==> src/rtl/seg7_scan_controller.sv <==
// seg7_scan_controller
//
// Scan sequencer for an 8-digit multiplexed seven-segment display. It keeps the
// last four received bytes as a 32-bit history. It then time-shares one external
// binary-to-7-segment decoder across the eight digits. Each digit gets a fixed
// on-slot of DIV = CLK_FREQ/REFRESH_HZ cycles. Each on-slot is preceded by an
// all-anodes-off gap of BLANK_CYCLES cycles, which suppresses ghosting. All
// outputs are registered, and everything runs on i_clk.
//
// Optional feature macro: LEADING_ZERO_BLANK_EN
//   defined   - only digits 0 .. 2*byte_cnt-1 are lit; the remaining slots keep
//               their timing but stay dark (anodes all off, o_blank high).
//   undefined - all eight digits are lit in their slots; unfilled history shows 0.
//
// Ports
//   i_clk        system clock
//   i_rst        synchronous, active-high reset (priority over everything)
//   i_rx_valid   1-cycle strobe, i_rx_byte is valid
//   i_rx_byte    received byte, shifted into the history
//   i_clear      1-cycle strobe, zero the history (wins over i_rx_valid)
//   o_nibble     hex value for the decoder, frozen for the whole slot
//   o_anode      active-low digit enables, at most one bit low
//   o_digit_idx  index of the current/next digit slot
//   o_blank      high while all anodes are off

module seg7_scan_controller #(
  parameter int unsigned CLK_FREQ     = 100000000,
  parameter int unsigned REFRESH_HZ   = 10000,
  parameter int unsigned BLANK_CYCLES = 100
) (
  input  logic       i_clk,
  input  logic       i_rst,
  input  logic       i_rx_valid,
  input  logic [7:0] i_rx_byte,
  input  logic       i_clear,
  output logic [3:0] o_nibble,
  output logic [7:0] o_anode,
  output logic [2:0] o_digit_idx,
  output logic       o_blank
);

  // ---------------------------------------------------------------------------
  // Derived constants
  // ---------------------------------------------------------------------------
  localparam int unsigned Div    = CLK_FREQ / REFRESH_HZ;
  localparam int unsigned CntMax = (Div > BLANK_CYCLES) ? Div : BLANK_CYCLES;
  localparam int unsigned CntW   = (CntMax > 1) ? $clog2(CntMax) : 1;

  localparam logic [CntW-1:0] DivLast   = CntW'(Div - 1);
  localparam logic [CntW-1:0] BlankLast = CntW'(BLANK_CYCLES - 1);

  typedef enum logic [0:0] {
    StBlank,
    StShow
  } state_e;

  // ---------------------------------------------------------------------------
  // State
  // ---------------------------------------------------------------------------
  state_e           state_q,     state_d;
  logic [CntW-1:0]  cnt_q,       cnt_d;
  logic [31:0]      history_q,   history_d;
  logic [3:0]       nibble_q,    nibble_d;
  logic [7:0]       anode_q,     anode_d;
  logic [2:0]       digit_idx_q, digit_idx_d;
  logic             blank_q,     blank_d;

  // Nibble and anode pattern for the digit whose slot is about to start.
  logic [3:0]       nibble_sel;
  logic [7:0]       anode_lit;
  logic             digit_on;

  // ---------------------------------------------------------------------------
  // Byte history
  // ---------------------------------------------------------------------------
  always_comb begin
    history_d = history_q;
    if (i_clear) begin
      history_d = '0;
    end else if (i_rx_valid) begin
      history_d = {history_q[23:0], i_rx_byte};
    end
  end

`ifdef LEADING_ZERO_BLANK_EN
  // Number of bytes received since reset/clear, saturating at 4.
  logic [2:0] byte_cnt_q, byte_cnt_d;

  always_comb begin
    byte_cnt_d = byte_cnt_q;
    if (i_clear) begin
      byte_cnt_d = '0;
    end else if (i_rx_valid && (byte_cnt_q != 3'd4)) begin
      byte_cnt_d = byte_cnt_q + 3'd1;
    end
  end

  always_ff @(posedge i_clk) begin
    if (i_rst) begin
      byte_cnt_q <= '0;
    end else begin
      byte_cnt_q <= byte_cnt_d;
    end
  end

  // Digits at or above 2*byte_cnt hold no received data and stay dark.
  assign digit_on = ({1'b0, digit_idx_q} < {byte_cnt_q, 1'b0});
`else
  assign digit_on = 1'b1;
`endif

  // ---------------------------------------------------------------------------
  // Digit selection
  // ---------------------------------------------------------------------------
  // Digit k shows history[4k+3:4k]; digit 0 is the low nibble of the newest byte.
  assign nibble_sel = history_q[{digit_idx_q, 2'b00} +: 4];
  assign anode_lit  = ~(8'h01 << digit_idx_q);

  // ---------------------------------------------------------------------------
  // Scan FSM next state
  // ---------------------------------------------------------------------------
  // One counter serves both phases. It is cleared on every phase change, so it
  // never runs past the longer of the two phase lengths.
  always_comb begin
    state_d     = state_q;
    cnt_d       = cnt_q + 1'b1;
    nibble_d    = nibble_q;
    anode_d     = anode_q;
    digit_idx_d = digit_idx_q;
    blank_d     = blank_q;

    unique case (state_q)
      StBlank: begin
        if (cnt_q == BlankLast) begin
          state_d  = StShow;
          cnt_d    = '0;
          // Sampled once here so the decoder input is stable for the whole slot.
          nibble_d = nibble_sel;
          if (digit_on) begin
            anode_d = anode_lit;
            blank_d = 1'b0;
          end
        end
      end
      StShow: begin
        if (cnt_q == DivLast) begin
          state_d     = StBlank;
          cnt_d       = '0;
          anode_d     = '1;
          blank_d     = 1'b1;
          digit_idx_d = digit_idx_q + 3'd1;
        end
      end
      default: begin
        state_d = StBlank;
        cnt_d   = '0;
        anode_d = '1;
        blank_d = 1'b1;
      end
    endcase
  end

  // ---------------------------------------------------------------------------
  // Registers
  // ---------------------------------------------------------------------------
  always_ff @(posedge i_clk) begin
    if (i_rst) begin
      state_q     <= StBlank;
      cnt_q       <= '0;
      history_q   <= '0;
      nibble_q    <= '0;
      anode_q     <= '1;
      digit_idx_q <= '0;
      blank_q     <= 1'b1;
    end else begin
      state_q     <= state_d;
      cnt_q       <= cnt_d;
      history_q   <= history_d;
      nibble_q    <= nibble_d;
      anode_q     <= anode_d;
      digit_idx_q <= digit_idx_d;
      blank_q     <= blank_d;
    end
  end

  // ---------------------------------------------------------------------------
  // Outputs
  // ---------------------------------------------------------------------------
  assign o_nibble    = nibble_q;
  assign o_anode     = anode_q;
  assign o_digit_idx = digit_idx_q;
  assign o_blank     = blank_q;

endmodule
==> config.mk <==
export PLATFORM = asap7
export DESIGN_NAME = seg7_scan_controller
export DESIGN_NICKNAME = d
export VERILOG_FILES = /design/src/rtl/seg7_scan_controller.sv
export SDC_FILE = /design/constraint.sdc
export NUM_CORES = 1
export LEC_CHECK = 0
export BUFFER_PORTS_ARGS = -buffer_cell BUFx2_ASAP7_75t_R
export CORE_UTILIZATION = 60
export CORNER = TC
export CTS_BUF_LIST = BUFx8_ASAP7_75t_R
export DETAILED_ROUTE_END_ITERATION = 8
export GPL_ROUTABILITY_DRIVEN = 1
export PLACE_DENSITY = 0.88
export SYNTH_ARGS = -nofsm -noshare
export SYNTH_HDL_FRONTEND = slang
export SYNTH_SLANG_ARGS = --single-unit
==> constraint.sdc <==
# times in ps, capacitances in fF
create_clock -name i_clk -period 615 [get_ports i_clk]
set_input_delay 92.25 -clock i_clk [delete_from_list [all_inputs] [get_ports i_clk]]
set_output_delay 92.25 -clock i_clk [all_outputs]
set_load 1 [all_outputs]
==> asap7_excerpts/config.mk <==
# Excerpt of asap7/config.mk
# The design's config.mk overrides what is set with ?=.
export DONT_USE_CELLS          = *x1p*_ASAP7* *xp*_ASAP7*
export DONT_USE_CELLS          += SDF* ICG*
export PLACE_DENSITY ?= 0.60
export MIN_ROUTING_LAYER       ?= M2
export MIN_CLK_ROUTING_LAYER   ?= M4
export MAX_ROUTING_LAYER       ?= M7
==> asap7_excerpts/tech.lef <==
# Excerpt of asap7/lef/asap7_tech_1x_201209.lef
LAYER M1
  TYPE ROUTING ;
  DIRECTION VERTICAL ;
  PITCH 0.036 ;
  WIDTH 0.018 ;
END M1
LAYER M2
  TYPE ROUTING ;
  DIRECTION HORIZONTAL ;
  WIDTH 0.018 ;
  PITCH 0.045 0.036 ;
END M2
LAYER M3
  TYPE ROUTING ;
  DIRECTION VERTICAL ;
  PITCH 0.036 ;
  WIDTH 0.018 ;
END M3
LAYER M4
  TYPE ROUTING ;
  DIRECTION HORIZONTAL ;
  PITCH 0.048 ;
  WIDTH 0.024 ;
END M4
LAYER M5
  TYPE ROUTING ;
  DIRECTION VERTICAL ;
  PITCH 0.048 ;
  WIDTH 0.024 ;
END M5
LAYER M6
  TYPE ROUTING ;
  DIRECTION HORIZONTAL ;
  PITCH 0.064 ;
  WIDTH 0.032 ;
END M6
LAYER M7
  TYPE ROUTING ;
  DIRECTION VERTICAL ;
  PITCH 0.064 ;
  WIDTH 0.032 ;
  TYPE ROUTING ;
  DIRECTION VERTICAL ;
END M7
# Excerpt of asap7/lef/asap7sc7p5t_28_R_1x_220121a.lef
SITE asap7sc7p5t
  CLASS CORE ;
  SIZE 0.054 BY 0.270 ;
END asap7sc7p5t
==> asap7_excerpts/setRC.tcl <==
# Excerpt of asap7/setRC.tcl
# kohm/um and fF/um, for estimates until the routed wires are extracted.
set_layer_rc -layer M2 -resistance 4.62311E-02 -capacitance 1.84542E-01
set_layer_rc -layer M3 -resistance 3.63251E-02 -capacitance 1.53955E-01
set_layer_rc -layer M4 -resistance 2.03083E-02 -capacitance 1.89434E-01
set_layer_rc -layer M5 -resistance 1.93005E-02 -capacitance 1.71593E-01
set_layer_rc -layer M6 -resistance 1.18619E-02 -capacitance 1.76146E-01
set_layer_rc -layer M7 -resistance 1.25311E-02 -capacitance 1.47030E-01
set_wire_rc -signal -resistance 3.23151E-02 -capacitance 1.73323E-01
set_wire_rc -clock -resistance 5.13971E-02 -capacitance 1.44549E-01
==> asap7_excerpts/cells.lib <==
/* An excerpt, not the whole library; the values are those that the flow read. Cells: for some kinds
   of gate, the type with the most instances after synthesis (run 1). It also covers part of the
   worst setup path after synthesis (run 1). Some of that path's arcs have their delay table, with
   only the index points near the path's slews and loads. Units and nominal conditions, the same in
   each file, are given once. Other cells, attributes and tables are omitted. */
/* asap7/lib/NLDM/asap7sc7p5t_INVBUF_RVT_TT_nldm_220122.lib.gz */
library (asap7sc7p5t_INVBUF_RVT_TT_nldm_211120) {
  delay_model : table_lookup;
  capacitive_load_unit (1,ff);
  leakage_power_unit : "1pW";
  time_unit : "1ps";
  voltage_unit : "1V";
  nom_temperature : 25;
  nom_voltage : 0.7;
  operating_conditions (PVT_0P7V_25C) {
    process : 1;
    temperature : 25;
    voltage : 0.7;
  }
  lu_table_template (delay_template_7x7_x1) {
    variable_1 : input_net_transition;
    variable_2 : total_output_net_capacitance;
  }
  cell (BUFx6f_ASAP7_75t_R) {
    area : 0.1458;
    pin (Y) {
      direction : output;
      function : "A";
      timing () {
        related_pin : "A";
        timing_sense : positive_unate;
        timing_type : combinational;
        cell_fall (delay_template_7x7_x1) {
          index_1 ("10, 20, 40");
          index_2 ("2.88, 5.76, 11.52, 23.04");
          values ( \
            "17.6858, 19.9362, 23.7036, 30.4251", \
            "21.2604, 23.4789, 27.2467, 33.9522", \
            "27.2737, 29.6023, 33.501, 40.2615" \
          );
        }
      }
    }
    pin (A) {
      direction : input;
      capacitance : 1.20287;
    }
  }
  cell (INVx1_ASAP7_75t_R) {
    area : 0.04374;
    leakage_power () {
      value : 51.1588;
    }
    pin (Y) {
      direction : output;
      function : "!A";
    }
    pin (A) {
      direction : input;
      capacitance : 0.619928;
    }
  }
}
/* asap7/lib/NLDM/asap7sc7p5t_OA_RVT_TT_nldm_211120.lib.gz */
library (asap7sc7p5t_OA_RVT_TT_nldm_211120) {
  lu_table_template (delay_template_7x7_x1) {
    variable_1 : input_net_transition;
    variable_2 : total_output_net_capacitance;
  }
  cell (OAI21x1_ASAP7_75t_R) {
    area : 0.11664;
    pin (Y) {
      direction : output;
      function : "(!A1 * !A2) + (!B)";
      timing () {
        related_pin : "A1";
        timing_sense : negative_unate;
        timing_type : combinational;
        cell_rise (delay_template_7x7_x1) {
          index_1 ("10, 20");
          index_2 ("0.72, 1.44");
          values ( \
            "11.8486, 14.727", \
            "14.9952, 18.023" \
          );
        }
      }
    }
    pin (A1) {
      direction : input;
      capacitance : 1.1124;
    }
    pin (A2) {
      direction : input;
      capacitance : 0.952497;
    }
    pin (B) {
      direction : input;
      capacitance : 1.25069;
    }
  }
}
/* asap7/lib/NLDM/asap7sc7p5t_SEQ_RVT_TT_nldm_220123.lib */
library (asap7sc7p5t_SEQ_RVT_TT_nldm_220123) {
  lu_table_template (delay_template_7x7) {
    variable_1 : input_net_transition;
    variable_2 : total_output_net_capacitance;
  }
  cell (DFFHQNx1_ASAP7_75t_R) {
    area : 0.2916;
    leakage_power () {
      value : 229.737;
    }
    pin (QN) {
      direction : output;
      function : "IQN";
      timing () {
        related_pin : "CLK";
        timing_sense : non_unate;
        timing_type : rising_edge;
        cell_fall (delay_template_7x7) {
          index_1 ("5, 10, 20");
          index_2 ("2.88, 5.76");
          values ( \
            "58.9449, 71.3712", \
            "60.6831, 73.1098", \
            "63.9543, 76.3841" \
          );
        }
      }
    }
    pin (CLK) {
      direction : input;
      capacitance : 0.474736;
    }
    pin (D) {
      direction : input;
      capacitance : 0.558822;
    }
    ff (IQN,IQNN) {
      clocked_on : "CLK";
      next_state : "!D";
    }
  }
}
/* asap7/lib/NLDM/asap7sc7p5t_SIMPLE_RVT_TT_nldm_211120.lib.gz */
library (asap7sc7p5t_SIMPLE_RVT_TT_nldm_211120) {
  lu_table_template (delay_template_7x7_x1) {
    variable_1 : input_net_transition;
    variable_2 : total_output_net_capacitance;
  }
  cell (AND3x2_ASAP7_75t_R) {
    area : 0.10206;
    pin (Y) {
      direction : output;
      function : "(A * B * C)";
      timing () {
        related_pin : "C";
        timing_sense : positive_unate;
        timing_type : combinational;
        cell_rise (delay_template_7x7_x1) {
          index_1 ("10, 20");
          index_2 ("1.44, 2.88");
          values ( \
            "29.4697, 33.7003", \
            "31.2282, 35.4503" \
          );
        }
      }
    }
    pin (A) {
      direction : input;
      capacitance : 0.590458;
    }
    pin (B) {
      direction : input;
      capacitance : 0.550805;
    }
    pin (C) {
      direction : input;
      capacitance : 0.584114;
    }
  }
  cell (NAND2x1_ASAP7_75t_R) {
    area : 0.08748;
    leakage_power () {
      value : 91.2355;
    }
    pin (Y) {
      direction : output;
      function : "(!A) + (!B)";
    }
    pin (A) {
      direction : input;
      capacitance : 0.990183;
    }
    pin (B) {
      direction : input;
      capacitance : 0.990331;
    }
  }
  cell (OR3x2_ASAP7_75t_R) {
    area : 0.10206;
    pin (Y) {
      direction : output;
      function : "(A) + (B) + (C)";
      timing () {
        related_pin : "B";
        timing_sense : positive_unate;
        timing_type : combinational;
        cell_fall (delay_template_7x7_x1) {
          index_1 ("10, 20, 40");
          index_2 ("1.44, 2.88, 5.76");
          values ( \
            "35.4206, 39.5707, 46.188", \
            "37.7936, 41.9452, 48.5763", \
            "42.6835, 46.7935, 53.415" \
          );
        }
      }
    }
    pin (A) {
      direction : input;
      capacitance : 0.59146;
    }
    pin (B) {
      direction : input;
      capacitance : 0.551112;
    }
    pin (C) {
      direction : input;
      capacitance : 0.58047;
    }
  }
  cell (OR4x1_ASAP7_75t_R) {
    area : 0.10206;
    pin (Y) {
      direction : output;
      function : "(A) + (B) + (C) + (D)";
      timing () {
        related_pin : "A";
        timing_sense : positive_unate;
        timing_type : combinational;
        cell_fall (delay_template_7x7_x1) {
          index_1 ("40, 80");
          index_2 ("0.72, 1.44, 2.88");
          values ( \
            "40.6072, 44.657, 51.1899", \
            "49.3428, 53.5045, 60.4767" \
          );
        }
      }
      timing () {
        related_pin : "D";
        timing_sense : positive_unate;
        timing_type : combinational;
        cell_fall (delay_template_7x7_x1) {
          index_1 ("10, 20");
          index_2 ("1.44, 2.88, 5.76");
          values ( \
            "41.7428, 48.3407, 59.393", \
            "43.6281, 50.2253, 61.2706" \
          );
        }
      }
    }
    pin (A) {
      direction : input;
      capacitance : 0.596175;
    }
    pin (B) {
      direction : input;
      capacitance : 0.551855;
    }
    pin (C) {
      direction : input;
      capacitance : 0.547777;
    }
    pin (D) {
      direction : input;
      capacitance : 0.567232;
    }
  }
}
# Cells and area after synthesis (run 1), for the excerpt's cell types
# synth_cells_by_type
cell	count	total_area_um2
DFFHQNx1	63	18.371
NAND2x1	49	4.287
INVx1	38	1.662
OAI21x1	6	0.700
OR4x1	4	0.408
BUFx6f	2	0.292
AND3x2	1	0.102
OR3x2	1	0.102
other types (21)	160	16.709
all cells	324	42.632

# Cell delays on the worst setup path before layout (run 1)
# No wires, ideal clock.
# synth_launch
path_type	register -> register
launch_clock_arrival_ps	0.0
# synth_arcs
cell	pins	edge_in_out	input_slew_ps	fanout	load_cap_fF	cell_delay_ps
DFFHQNx1	CLK->QN	rise->fall	0.0	6	4.67	64.9
OR4x1	A->Y	fall->fall	46.3	1	1.20	44.7
BUFx6f	A->Y	fall->fall	17.9	9	6.19	23.0
OR4x1	D->Y	fall->fall	11.8	2	1.65	43.0
OR3x2	B->Y	fall->fall	20.7	5	5.17	47.4
BUFx6f	A->Y	fall->fall	27.4	10	6.82	26.4
OAI21x1	A1->Y	fall->rise	12.9	1	0.58	12.2
AND3x2	C->Y	rise->rise	14.3	1	0.56	27.6
# synth_path_end
t_arrival_ps	289.4
required_time_ps	594.8
setup_slack_ps	305.4

==> results of run 1 <==
==> Yosys cell counts, drive strengths merged <==
cell type  number  area (um^2)
AND5            3        0.350
AO21            8        0.700
AOI211          7         1.22
AND2           20         1.75
OA21            5        0.510
OA211          34         3.97
DFFHQN         63         18.4
NAND2          50         4.43
NOR2            3        0.262
AO32           11         1.28
OR4             4        0.408
OR2             4        0.379
AND3           12         1.06
OAI21           6        0.700
XNOR2           1        0.160
OR3             8        0.714
BUF            23         1.82
OR5             6        0.714
AND4           10         1.09
AOI21           5        0.583
XOR2            3        0.481
INV            38         1.66
==> how the worst max path moves through the flow <==
stage | to | slack [ps] | cells past startpoint | startpoint
3_3_place_gp | history_q[16] | 226 | 4 | i_rx_valid
5_1_grt | o_digit_idx[2] | 250 | 2 | o_digit_idx[2]
3_5_place_dp | history_q[0] | 220 | 4 | i_rx_valid
6_report | o_digit_idx[2] | 260 | 2 | o_digit_idx[2]
2_1_floorplan | o_digit_idx[2] | 305 | 7 | cnt_q[0]
4_1_cts | o_digit_idx[2] | 264 | 2 | o_digit_idx[2]
==> cells by family after synthesis <==
family	synth area share
simple gates	0.262
compound gates	0.210
flops	0.431
buf+inv	0.0817
xor+xnor	0.0150
==> flip-flops by register name (all words and copies together) (netlist names) <==
name and flops:
history_q 32, cnt_q 14, o_anode 8, o_nibble 4, o_digit_idx 3, o_blank 1, state_q 1
==> final cells by class <==
class | instances | area [um^2]
Fill cell | 343 | 21.2
Multi-Input combinational cell | 200 | 20.8
Sequential cell | 63 | 18.4
Timing Repair Buffer | 27 | 1.97
Clock buffer | 10 | 1.75
Tap cell | 60 | 1.75
Inverter | 38 | 1.66
Clock inverter | 5 | 0.306
==> layout by cell type (no fill, tap or decap) <==
| cell | instances |
|---|---|
| OR5x2 | 1 |
| AND4x2 | 5 |
| OR5x1 | 5 |
| AND4x1 | 5 |
| AND5x1 | 3 |
| OA211x2 | 34 |
| OA21x2 | 5 |
| NAND2x2 | 1 |
| INVx2 | 3 |
| XNOR2x2 | 1 |
| OR3x2 | 1 |
| OR4x1 | 4 |
| AOI21x1 | 5 |
| OR2x2 | 3 |
| XOR2x2 | 3 |
| AND3x1 | 11 |
| BUFx2 | 27 |
| AND2x2 | 20 |
| INVx1 | 39 |
| AO32x1 | 11 |
| INVx4 | 1 |
| BUFx8 | 10 |
| DFFHQNx1 | 63 |
| AOI211x1 | 7 |
| AO21x1 | 8 |
| OR3x1 | 7 |
| OAI21x1 | 6 |
| NOR2x1 | 3 |
| AND3x2 | 1 |
| NAND2x1 | 49 |
| OR2x4 | 1 |
==> worst register-to-register path, stage by stage, from the launching register on <==
cell and delay (ps):
DFFHQNx1 72, OR4x1 70, OR4x1 53, OR3x2 62, NAND2x2 39, OA21x2 35
==> power breakdown <==
group / internal [mW] / leakage (nW) / switching (mW)
logic: 0.00740 / 25.7 / 0.00741
clock network: 0.0571 / 2.67 / 0.0450
registers: 0.125 / 13.8 / 0.00266
==> routing by layer <==
layer,share of wire,wire [um]
M7,0,0
M6,0,0
M5,0.019,13
M4,0.091,61
M3,0.48,322
M2,0.41,272
==> metrics.log, run 1 <==
INFO  metric grt_pass1_wl = roughly 1.1 mm
INFO  metric count_of_unresolved_drc_violations_after_routing = 0
INFO  metric place_congestion = around 0.55
INFO  metric final_hold_viol_count = 0
INFO  metric drt_first_iter_violations = 75
INFO  metric crit-reg2reg-capture = o_anode[0]
INFO  metric p_total = between 0.2 and 0.25 mW
INFO  metric critical_path.endpoint_type = output pin
INFO  metric first_global_vias = ~2.6k
INFO  metric worst_hold_path.endpoint = o_nibble[2]
INFO  metric worst-setup-path-type = flop to output pin
INFO  metric powerDensity = approximately 5300 nW/um^2
INFO  metric synthCells = about 320
INFO  metric cts.sink_count = 63
INFO  metric numPortBuffers = 27
INFO  metric hold_depth = 2
INFO  metric floorplan.rows = 30
INFO  metric stdcell_area = between 40 and 50 um^2
INFO  metric fin_worst_skew = 3.31 ps
INFO  metric insertedDiodeCount = 0
INFO  metric cts-root-buf = BUFx8
INFO  metric average_size_of_a_mapped_cell = 0.132 um^2
INFO  metric dieArea = ~110 um^2
INFO  metric pre_cts_ws = roughly 220 ps
INFO  metric fin_util = 0.687
INFO  metric worstHoldStart = o_nibble[2]
INFO  metric worst-endpoint-required = 523 ps
INFO  metric fin_crit = around 360 ps
INFO  metric start_util = 0.629
INFO  metric die_w = 10.4 um
INFO  metric post_dp_cell_area = roughly 45 um^2
INFO  metric r2r-start = cnt_q[0]
INFO  metric cts-buffers-inserted = 9
INFO  metric static_leakage_power = between 40 and 50 nW
INFO  metric grt_start_max_net_pins = 36
INFO  metric rr_worst_depth = 5
INFO  metric busiest_layer = M2
INFO  metric cts.htree.levels = 3
INFO  metric final-max-slew-violation-count = 0
INFO  metric rsz_0062_raised_after_global_routing = false
INFO  metric insertion_delay = 53 ps
INFO  metric ys.warnings.count = 1
INFO  metric tightest_slew = approximately 250 ps
INFO  metric worst_path_max_delay_cell = DFFHQNx1
INFO  metric synth_cell_types = 29
INFO  metric hpwl = roughly 450 um
INFO  metric layoutNonFillerInstCount = between 400 and 500
INFO  metric critical_path_buf_inv_count = 2
INFO  metric syn_nets = around 340
INFO  metric gr-usage-all-layers = 0.0793
INFO  metric timing.critical_path.cells = INVx1 -> BUFx2
INFO  metric grt_total_ovfl = 0
INFO  metric die_height = between 10 and 15 um
INFO  metric status = finished, final reports clean
INFO  metric finalSetupTns = 0 ps
INFO  metric finalCritPeriodShare = 0.578
INFO  metric maxClockFrequency = roughly 2.8 GHz
INFO  metric drtPass1Iterations = 4
INFO  metric worstSetupStartpointType = flop
INFO  metric path_clk_slew = approximately 14 ps
INFO  metric dr_vias = between 2k and 3k
INFO  metric setup-violations-final = 0
INFO  metric finalHoldWorstSlack = a little under 70 ps
INFO  metric cp_data_arrival_time = about 260 ps
INFO  metric cts_tree = done
INFO  metric synth.yosys.seq_area_share = 0.431
INFO  metric reg2reg_slack = approximately 270 ps
INFO  metric cap_violations = 0
INFO  metric hold_buffers = 0
INFO  metric worst_slew_margin_rel = 0.223
INFO  metric placed_instances = about 390
INFO  metric finalWirelength = about 670 um
INFO  metric fp.coreArea = approximately 68 um^2
INFO  metric fraction_of_m2_tracks_used_by_global_routing = 0.173
INFO  metric final_nets = between 300 and 400
INFO  metric drtAntennaViolNets = 0
INFO  metric power.ir.vdd_worst = between 1 and 1.5 mV
INFO  metric vias_per_cell = about 7.0
INFO  metric ctsResizeCount = 0
INFO  metric global_route.usage.m4 = 0.0355
INFO  metric critical_path.top_delay_family = flip-flops
INFO  metric setup_slack = ~260 ps
INFO  metric drive_above_1_share = 0.341
INFO  metric synth-seq-cells = 63
INFO  metric drt-wirelength-per-cell = between 1.5 and 2 um
INFO  metric cts.repair_timing.setup_buffer_count = 0
INFO  metric synthesis.area = between 40 and 50 um^2
INFO  metric floorplan.io_pins = 28
INFO  metric global_route.usage.m3 = 0.157
INFO  metric cp_max_fo = 20
INFO  metric areaGrowthSynthToFinish = 9.27%
INFO  metric cpPeakStageDelay = approximately 110 ps
INFO  metric clockBufferDepth = 2
INFO  metric worst_hold_path_type = flop to flop
Note: power is estimated with default switching activity, not from simulation.
==> inputs of run 2 (changes only) <==
==> constraint.sdc (replaced) <==
# times in ps, capacitances in fF
create_clock -name i_clk -period 330 [get_ports i_clk]
set_input_delay 49.5 -clock i_clk [delete_from_list [all_inputs] [get_ports i_clk]]
set_output_delay 49.5 -clock i_clk [all_outputs]
set_load 1 [all_outputs]
==> run 2 against run 1 <==
  * Design area is 2.0% higher
  * Utilization rose by 1.4 points
  * First-iteration DRC count fell by 5.3%
  * Power grew 84%
  * Combinational power rose by 100%
  * Critical endpoint is now o_anode[3]
  * Largest cell class unchanged
  * Highest routed layer unchanged
==> metrics.log, run 2 (synthesis results as in run 1) <==
INFO  metric status = finished, final reports clean
INFO  metric grt_pass1_wl = between 1 and 1.5 mm
INFO  metric path_clk_slew = 14 ps
INFO  metric setup-violations-final = 0
INFO  metric critical_path_buf_inv_count = 0
INFO  metric finalSetupTns = 0 ps
INFO  metric rr_worst_depth = 5
INFO  metric first_global_vias = around 2.6k
INFO  metric areaGrowthSynthToFinish = 11.5%
INFO  metric place_congestion = 0.564
INFO  metric grt_start_max_net_pins = 35
INFO  metric maxClockFrequency = about 3.2 GHz
INFO  metric cts.htree.levels = 3
INFO  metric ctsResizeCount = 0
INFO  metric final-max-slew-violation-count = 0
INFO  metric drive_above_1_share = 0.353
INFO  metric drt-wirelength-per-cell = around 1.7 um
INFO  metric hold_buffers = 0
INFO  metric drt_first_iter_violations = 71
INFO  metric powerDensity = ~9500 nW/um^2
INFO  metric cts.sink_count = between 60 and 70
INFO  metric layoutNonFillerInstCount = just over 400
INFO  metric m2_length = 270 um
INFO  metric rsz_0062_raised_after_global_routing = false
INFO  metric tightest_slew = about 170 ps
INFO  metric hpwl = between 400 and 500 um
INFO  metric route.m3.wl = 328 um
INFO  metric finalHoldWorstSlack = about 25 ps
INFO  metric finalWirelength = between 600 and 700 um
INFO  metric dieArea = 109 um^2
INFO  metric insertedDiodeCount = 0
INFO  metric cap_violations = 0
INFO  metric worst-endpoint-required = about 370 ps
INFO  metric worst-setup-path-type = flop to flop
INFO  metric critical_path.most_common_cell = OR4x1
INFO  metric cpPeakStageDelay = 64 ps
INFO  metric power.ir.vdd_worst = between 2 and 3 mV
INFO  metric grt_total_ovfl = 0
INFO  metric cts-buffers-inserted = 9
INFO  metric cts.repair_timing.setup_buffer_count = 0
INFO  metric worstSetupStartpointType = flop
INFO  metric worst_path_max_delay_cell = DFFHQNx1
INFO  metric die_w = 10.4 um
INFO  metric largest_register = history_q
INFO  metric final_nets = 362
INFO  metric placed_instances = about 400
INFO  metric critical_path.endpoint_type = flop
INFO  metric critical_path.top_delay_family = simple AND/OR/NAND/NOR gates
INFO  metric final_hold_viol_count = 0
INFO  metric cts-root-buf = BUFx8
INFO  metric die_height = roughly 10 um
INFO  metric fill_cells = roughly 330
INFO  metric fin_util = 0.701
INFO  metric dr_vias = 2933
INFO  metric fp.coreArea = around 68 um^2
INFO  metric numPortBuffers = 27
INFO  metric vias_per_cell = between 7 and 8
INFO  metric start_util = 0.629
INFO  metric dr_wl_m4 = 74 um
INFO  metric count_of_unresolved_drc_violations_after_routing = 0
INFO  metric insertion_delay = 52 ps
INFO  metric worst_hold_path_type = primary input to flop
INFO  metric cp_data_arrival_time = about 350 ps
INFO  metric finalCritPeriodShare = 0.947
INFO  metric worst_slew_margin_rel = 0.468
INFO  metric hold_depth = 2
INFO  metric fin_crit = 312 ps
INFO  metric fin_worst_skew = 2.76 ps
INFO  metric floorplan.rows = 30
INFO  metric layout_commonest_cell = DFFHQNx1
INFO  metric static_leakage_power = between 40 and 50 nW
INFO  metric critical_path_depth = 5
INFO  metric timing.critical_path.cells = OR4x1 -> OR4x1 -> OR3x2 -> NAND2x2 -> OA21x2
INFO  metric cts_tree = done
INFO  metric clockBufferDepth = 2
INFO  metric cp_max_fo = 14
INFO  metric most_used_cells_in_the_layout_excluding_fill_and_tap_cells = DFFHQNx1, NAND2x1, INVx1
INFO  metric drtPass1Iterations = 4
INFO  metric largest_register_ff_count = 32
INFO  metric drtAntennaViolNets = 0
INFO  metric gr-usage-all-layers = 0.0805
INFO  metric floorplan.io_pins = 28
==> run 2: cell types whose count changed in the layout (fill, tap and decap cells not counted), sizes merged <==
cell	before	now
BUF	37	48
==> run 2: area by class of cell <==
type | instances | area, um^2 | share of cell area
multi-input combinational | 200 | 20.8 | 0.437
sequential | 63 | 18.4 | 0.387
timing repair buffer | 38 | 2.99 | 0.0629
clock buffer | 10 | 1.75 | 0.0368
tap | 60 | 1.75 | 0.0368
inverter | 38 | 1.66 | 0.0350
clock inverter | 5 | 0.233 | 0.00491
==> run 2: where the power goes <==
part	total (mW)	switching (mW)	internal (mW)
clock network	0.184	0.0787	0.105
logic	0.0300	0.0151	0.0149
registers	0.238	0.00410	0.233
==> run 2: path summary, 6_finish.rpt <==
path / startpoint / end / slack [ps]
min: i_rst / state_q / 25
max reg2reg: cnt_q[2] / o_anode[3] / 18
min reg2reg: o_nibble[0] / o_nibble[0] / 69
max: cnt_q[2] / o_anode[3] / 18
==> run 2: per-stage QoR <==
step / setup slack, ps / total power [mW] / instance area (um^2)
3_3_place_gp: 27.4 / 0.273 / 45.5
5_1_grt: 11.7 / 0.462 / 47.5
3_5_place_dp: 19.2 / 0.274 / 45.5
4_1_cts: 20.8 / 0.452 / 47.5
2_1_floorplan: 20.4 / 0.269 / 42.6
6_report: 17.6 / 0.451 / 47.5
==> run 2: routing by layer <==
metal	track usage	share of wire	vias up
M3	0.149	0.48	176
M2	0.184	0.39	1560
M6	0	0	0
M1	-	-	1179
M7	0	0	-
M4	0.0384	0.11	18
M5	0.0223	0.019	0
==> inputs of run 3 (changes only) <==
--- a/config.mk
+++ b/config.mk
@@ -6,12 +6,14 @@
 export NUM_CORES = 1
 export LEC_CHECK = 0
 export BUFFER_PORTS_ARGS = -buffer_cell BUFx2_ASAP7_75t_R
-export CORE_UTILIZATION = 60
+export CELL_PAD_IN_SITES_DETAIL_PLACEMENT = 1
+export CELL_PAD_IN_SITES_GLOBAL_PLACEMENT = 2
+export CORE_UTILIZATION = 41
 export CORNER = TC
 export CTS_BUF_LIST = BUFx8_ASAP7_75t_R
 export DETAILED_ROUTE_END_ITERATION = 8
 export GPL_ROUTABILITY_DRIVEN = 1
-export PLACE_DENSITY = 0.88
+export PLACE_DENSITY = 0.89
 export SYNTH_ARGS = -nofsm -noshare
 export SYNTH_HDL_FRONTEND = slang
 export SYNTH_SLANG_ARGS = --single-unit
==> run 3 against run 2 <==
  * Clock-buffer cell count shrank 1
  * Utilization shrank 23 points
  * Combinational power grew 2%
  * Die area is 37% higher
  * Register-to-register slack improved by 8 ps
==> metrics.log, run 3 (synthesis results as in run 1) <==
INFO  metric status = finished, final reports clean
INFO  metric critical_path_buf_inv_count = 0
INFO  metric cts_tree = done
INFO  metric count_of_unresolved_drc_violations_after_routing = 0
INFO  metric crit_end = o_anode[4]
INFO  metric drt_first_iter_violations = 61
INFO  metric fin_crit = about 300 ps
INFO  metric worst_path_max_delay_cell = DFFHQNx1
INFO  metric critical_path.endpoint_type = flop
INFO  metric grt_pass1_wl = around 1.3 mm
INFO  metric ctsResizeCount = 0
INFO  metric finalCritPeriodShare = 0.923
INFO  metric final_hold_viol_count = 0
INFO  metric insertion_delay = ~53 ps
INFO  metric ff_latch_area = 18.4 um^2
INFO  metric reg2reg_slack = about 25 ps
INFO  metric die_height = about 12 um
INFO  metric final_nets = about 360
INFO  metric drt-wirelength-per-cell = around 1.8 um
INFO  metric hpwl = around 540 um
INFO  metric largest_register = history_q
INFO  metric crit-reg2reg-capture = o_anode[4]
INFO  metric grt_start_max_net_pins = 35
INFO  metric dr_wl_m4 = between 50 and 60 um
INFO  metric place_congestion = roughly 0.50
INFO  metric worst-setup-path-type = flop to flop
INFO  metric cap_violations = 0
INFO  metric floorplan.io_pins = 28
INFO  metric cp_data_arrival_time = approximately 350 ps
INFO  metric power.ir.vdd_worst = roughly 2.7 mV
INFO  metric critical_path_depth = 5
INFO  metric cts.htree.levels = 3
INFO  metric cts.repair_timing.setup_buffer_count = 0
INFO  metric powerDensity = about 9400 nW/um^2
INFO  metric cts.sink_count = 63
INFO  metric path_clk_slew = about 15 ps
INFO  metric clockBufferDepth = 2
INFO  metric worst-endpoint-required = approximately 370 ps
INFO  metric finalWirelength = ~770 um
INFO  metric drive_above_1_share = 0.360
INFO  metric worst_slew_margin_rel = 0.680
INFO  metric start_util = 0.420
INFO  metric m2_length = between 300 and 400 um
INFO  metric dr_vias = 2888
INFO  metric cts-buffers-inserted = 9
INFO  metric floorplan.rows = 37
INFO  metric maxClockFrequency = around 3.3 GHz
INFO  metric drtPass1Iterations = 3
INFO  metric timing.critical_path.cells = OR4x1 -> OR4x1 -> OR3x2 -> NAND2x2 -> OA21x2
INFO  metric worstSetupStartpointType = flop
INFO  metric fin_util = 0.473
INFO  metric cts-root-buf = BUFx8
INFO  metric rsz_0062_raised_after_global_routing = false
INFO  metric grt_total_ovfl = 0
INFO  metric fill_cells = ~660
INFO  metric hold_buffers = 0
INFO  metric fp.coreArea = 101 um^2
INFO  metric drtAntennaViolNets = 0
INFO  metric vias_per_cell = between 6 and 7
INFO  metric static_leakage_power = 43.8 nW
INFO  metric first_global_vias = ~2.8k
INFO  metric r2r-start = cnt_q[2]
INFO  metric finalSetupTns = 0 ps
INFO  metric areaGrowthSynthToFinish = 12.5%
INFO  metric most_used_cells_in_the_layout_excluding_fill_and_tap_cells = DFFHQNx1, NAND2x1, INVx1
INFO  metric critPathLaunch = cnt_q[2]
INFO  metric final-max-slew-violation-count = 0
INFO  metric layout_commonest_cell = DFFHQNx1
INFO  metric die_w = approximately 12 um
INFO  metric gr-usage-all-layers = 0.0663
INFO  metric critical_path.most_common_cell = OR4x1
INFO  metric tightest_slew = about 100 ps
INFO  metric numPortBuffers = 27
INFO  metric dieArea = 149 um^2
INFO  metric multi_input_comb_area = around 21 um^2
INFO  metric setup-violations-final = 0
INFO  metric worst_hold_path_type = primary input to flop
INFO  metric critical_path.top_delay_family = simple AND/OR/NAND/NOR gates
INFO  metric finalHoldWorstSlack = roughly 26 ps
INFO  metric route.m3.wl = approximately 370 um
INFO  metric rr_worst_depth = 5
INFO  metric cp_max_fo = 14
INFO  metric fin_worst_skew = 3.02 ps
INFO  metric cpPeakStageDelay = ~64 ps
INFO  metric largest_register_ff_count = 32
INFO  metric insertedDiodeCount = 0
[run 3: cell types whose count changed in the layout (fill, tap and decap cells not counted), sizes merged]
| cell | before | now |
|---|---|---|
| INV | 43 | 45 |
[run 3: how the worst min path moves through the flow]
stage,startpoint,to,slack (ps),cells after the start
floorplan,cnt_q[3],cnt_q[3],67,2
global placement,cnt_q[3],cnt_q[3],68,2
detailed placement,o_nibble[1],o_nibble[1],69,2
CTS,i_rst,state_q,26,2
global route,i_rx_byte[2],history_q[2],24,2
finish,i_rst,state_q,26,2
[run 3: worst register-to-register path, stage delays in order (launching register included)]
cell      delay (ps)
DFFHQNx1          64
OR4x1             49
OR4x1             46
OR3x2             61
NAND2x2           40
OA21x2            32
[run 3: through the flow]
| step | worst slack (ps) | instances | instance area, um^2 | total power [mW] |
|---|---|---|---|---|
| floorplan | 20.4 | 324 | 42.6 | 0.269 |
| global placement | 28.7 | 414 | 46.0 | 0.274 |
| detailed placement | 24.7 | 414 | 46.0 | 0.275 |
| CTS | 28.5 | 430 | 48.0 | 0.454 |
| global route | 17.9 | 430 | 48.0 | 0.464 |
| finish | 25.5 | 430 | 48.0 | 0.451 |
[run 3: final cells by class]
type,instances,area share
well taps,74,0.0450
inverters,38,0.0347
repair buffers,39,0.0629
clock inverters,7,0.00821
clock buffers,9,0.0328
multi-input cells,200,0.433
flip-flops and latches,63,0.383
[run 3: layer usage]
metal / share of wire / global-route usage / up-vias
M7: 0 / 0 / -
M6: 0 / 0 / 0
M5: 0.024 / 0.0249 / 0
M4: 0.071 / 0.0265 / 22
M3: 0.48 / 0.125 / 98
M2: 0.42 / 0.150 / 1586
M1: - / - / 1182
[run 3: where the power goes]
group	switching [mW]	internal, mW
clock	0.0855	0.0977
sequential	0.00408	0.233
combinational	0.0154	0.0151
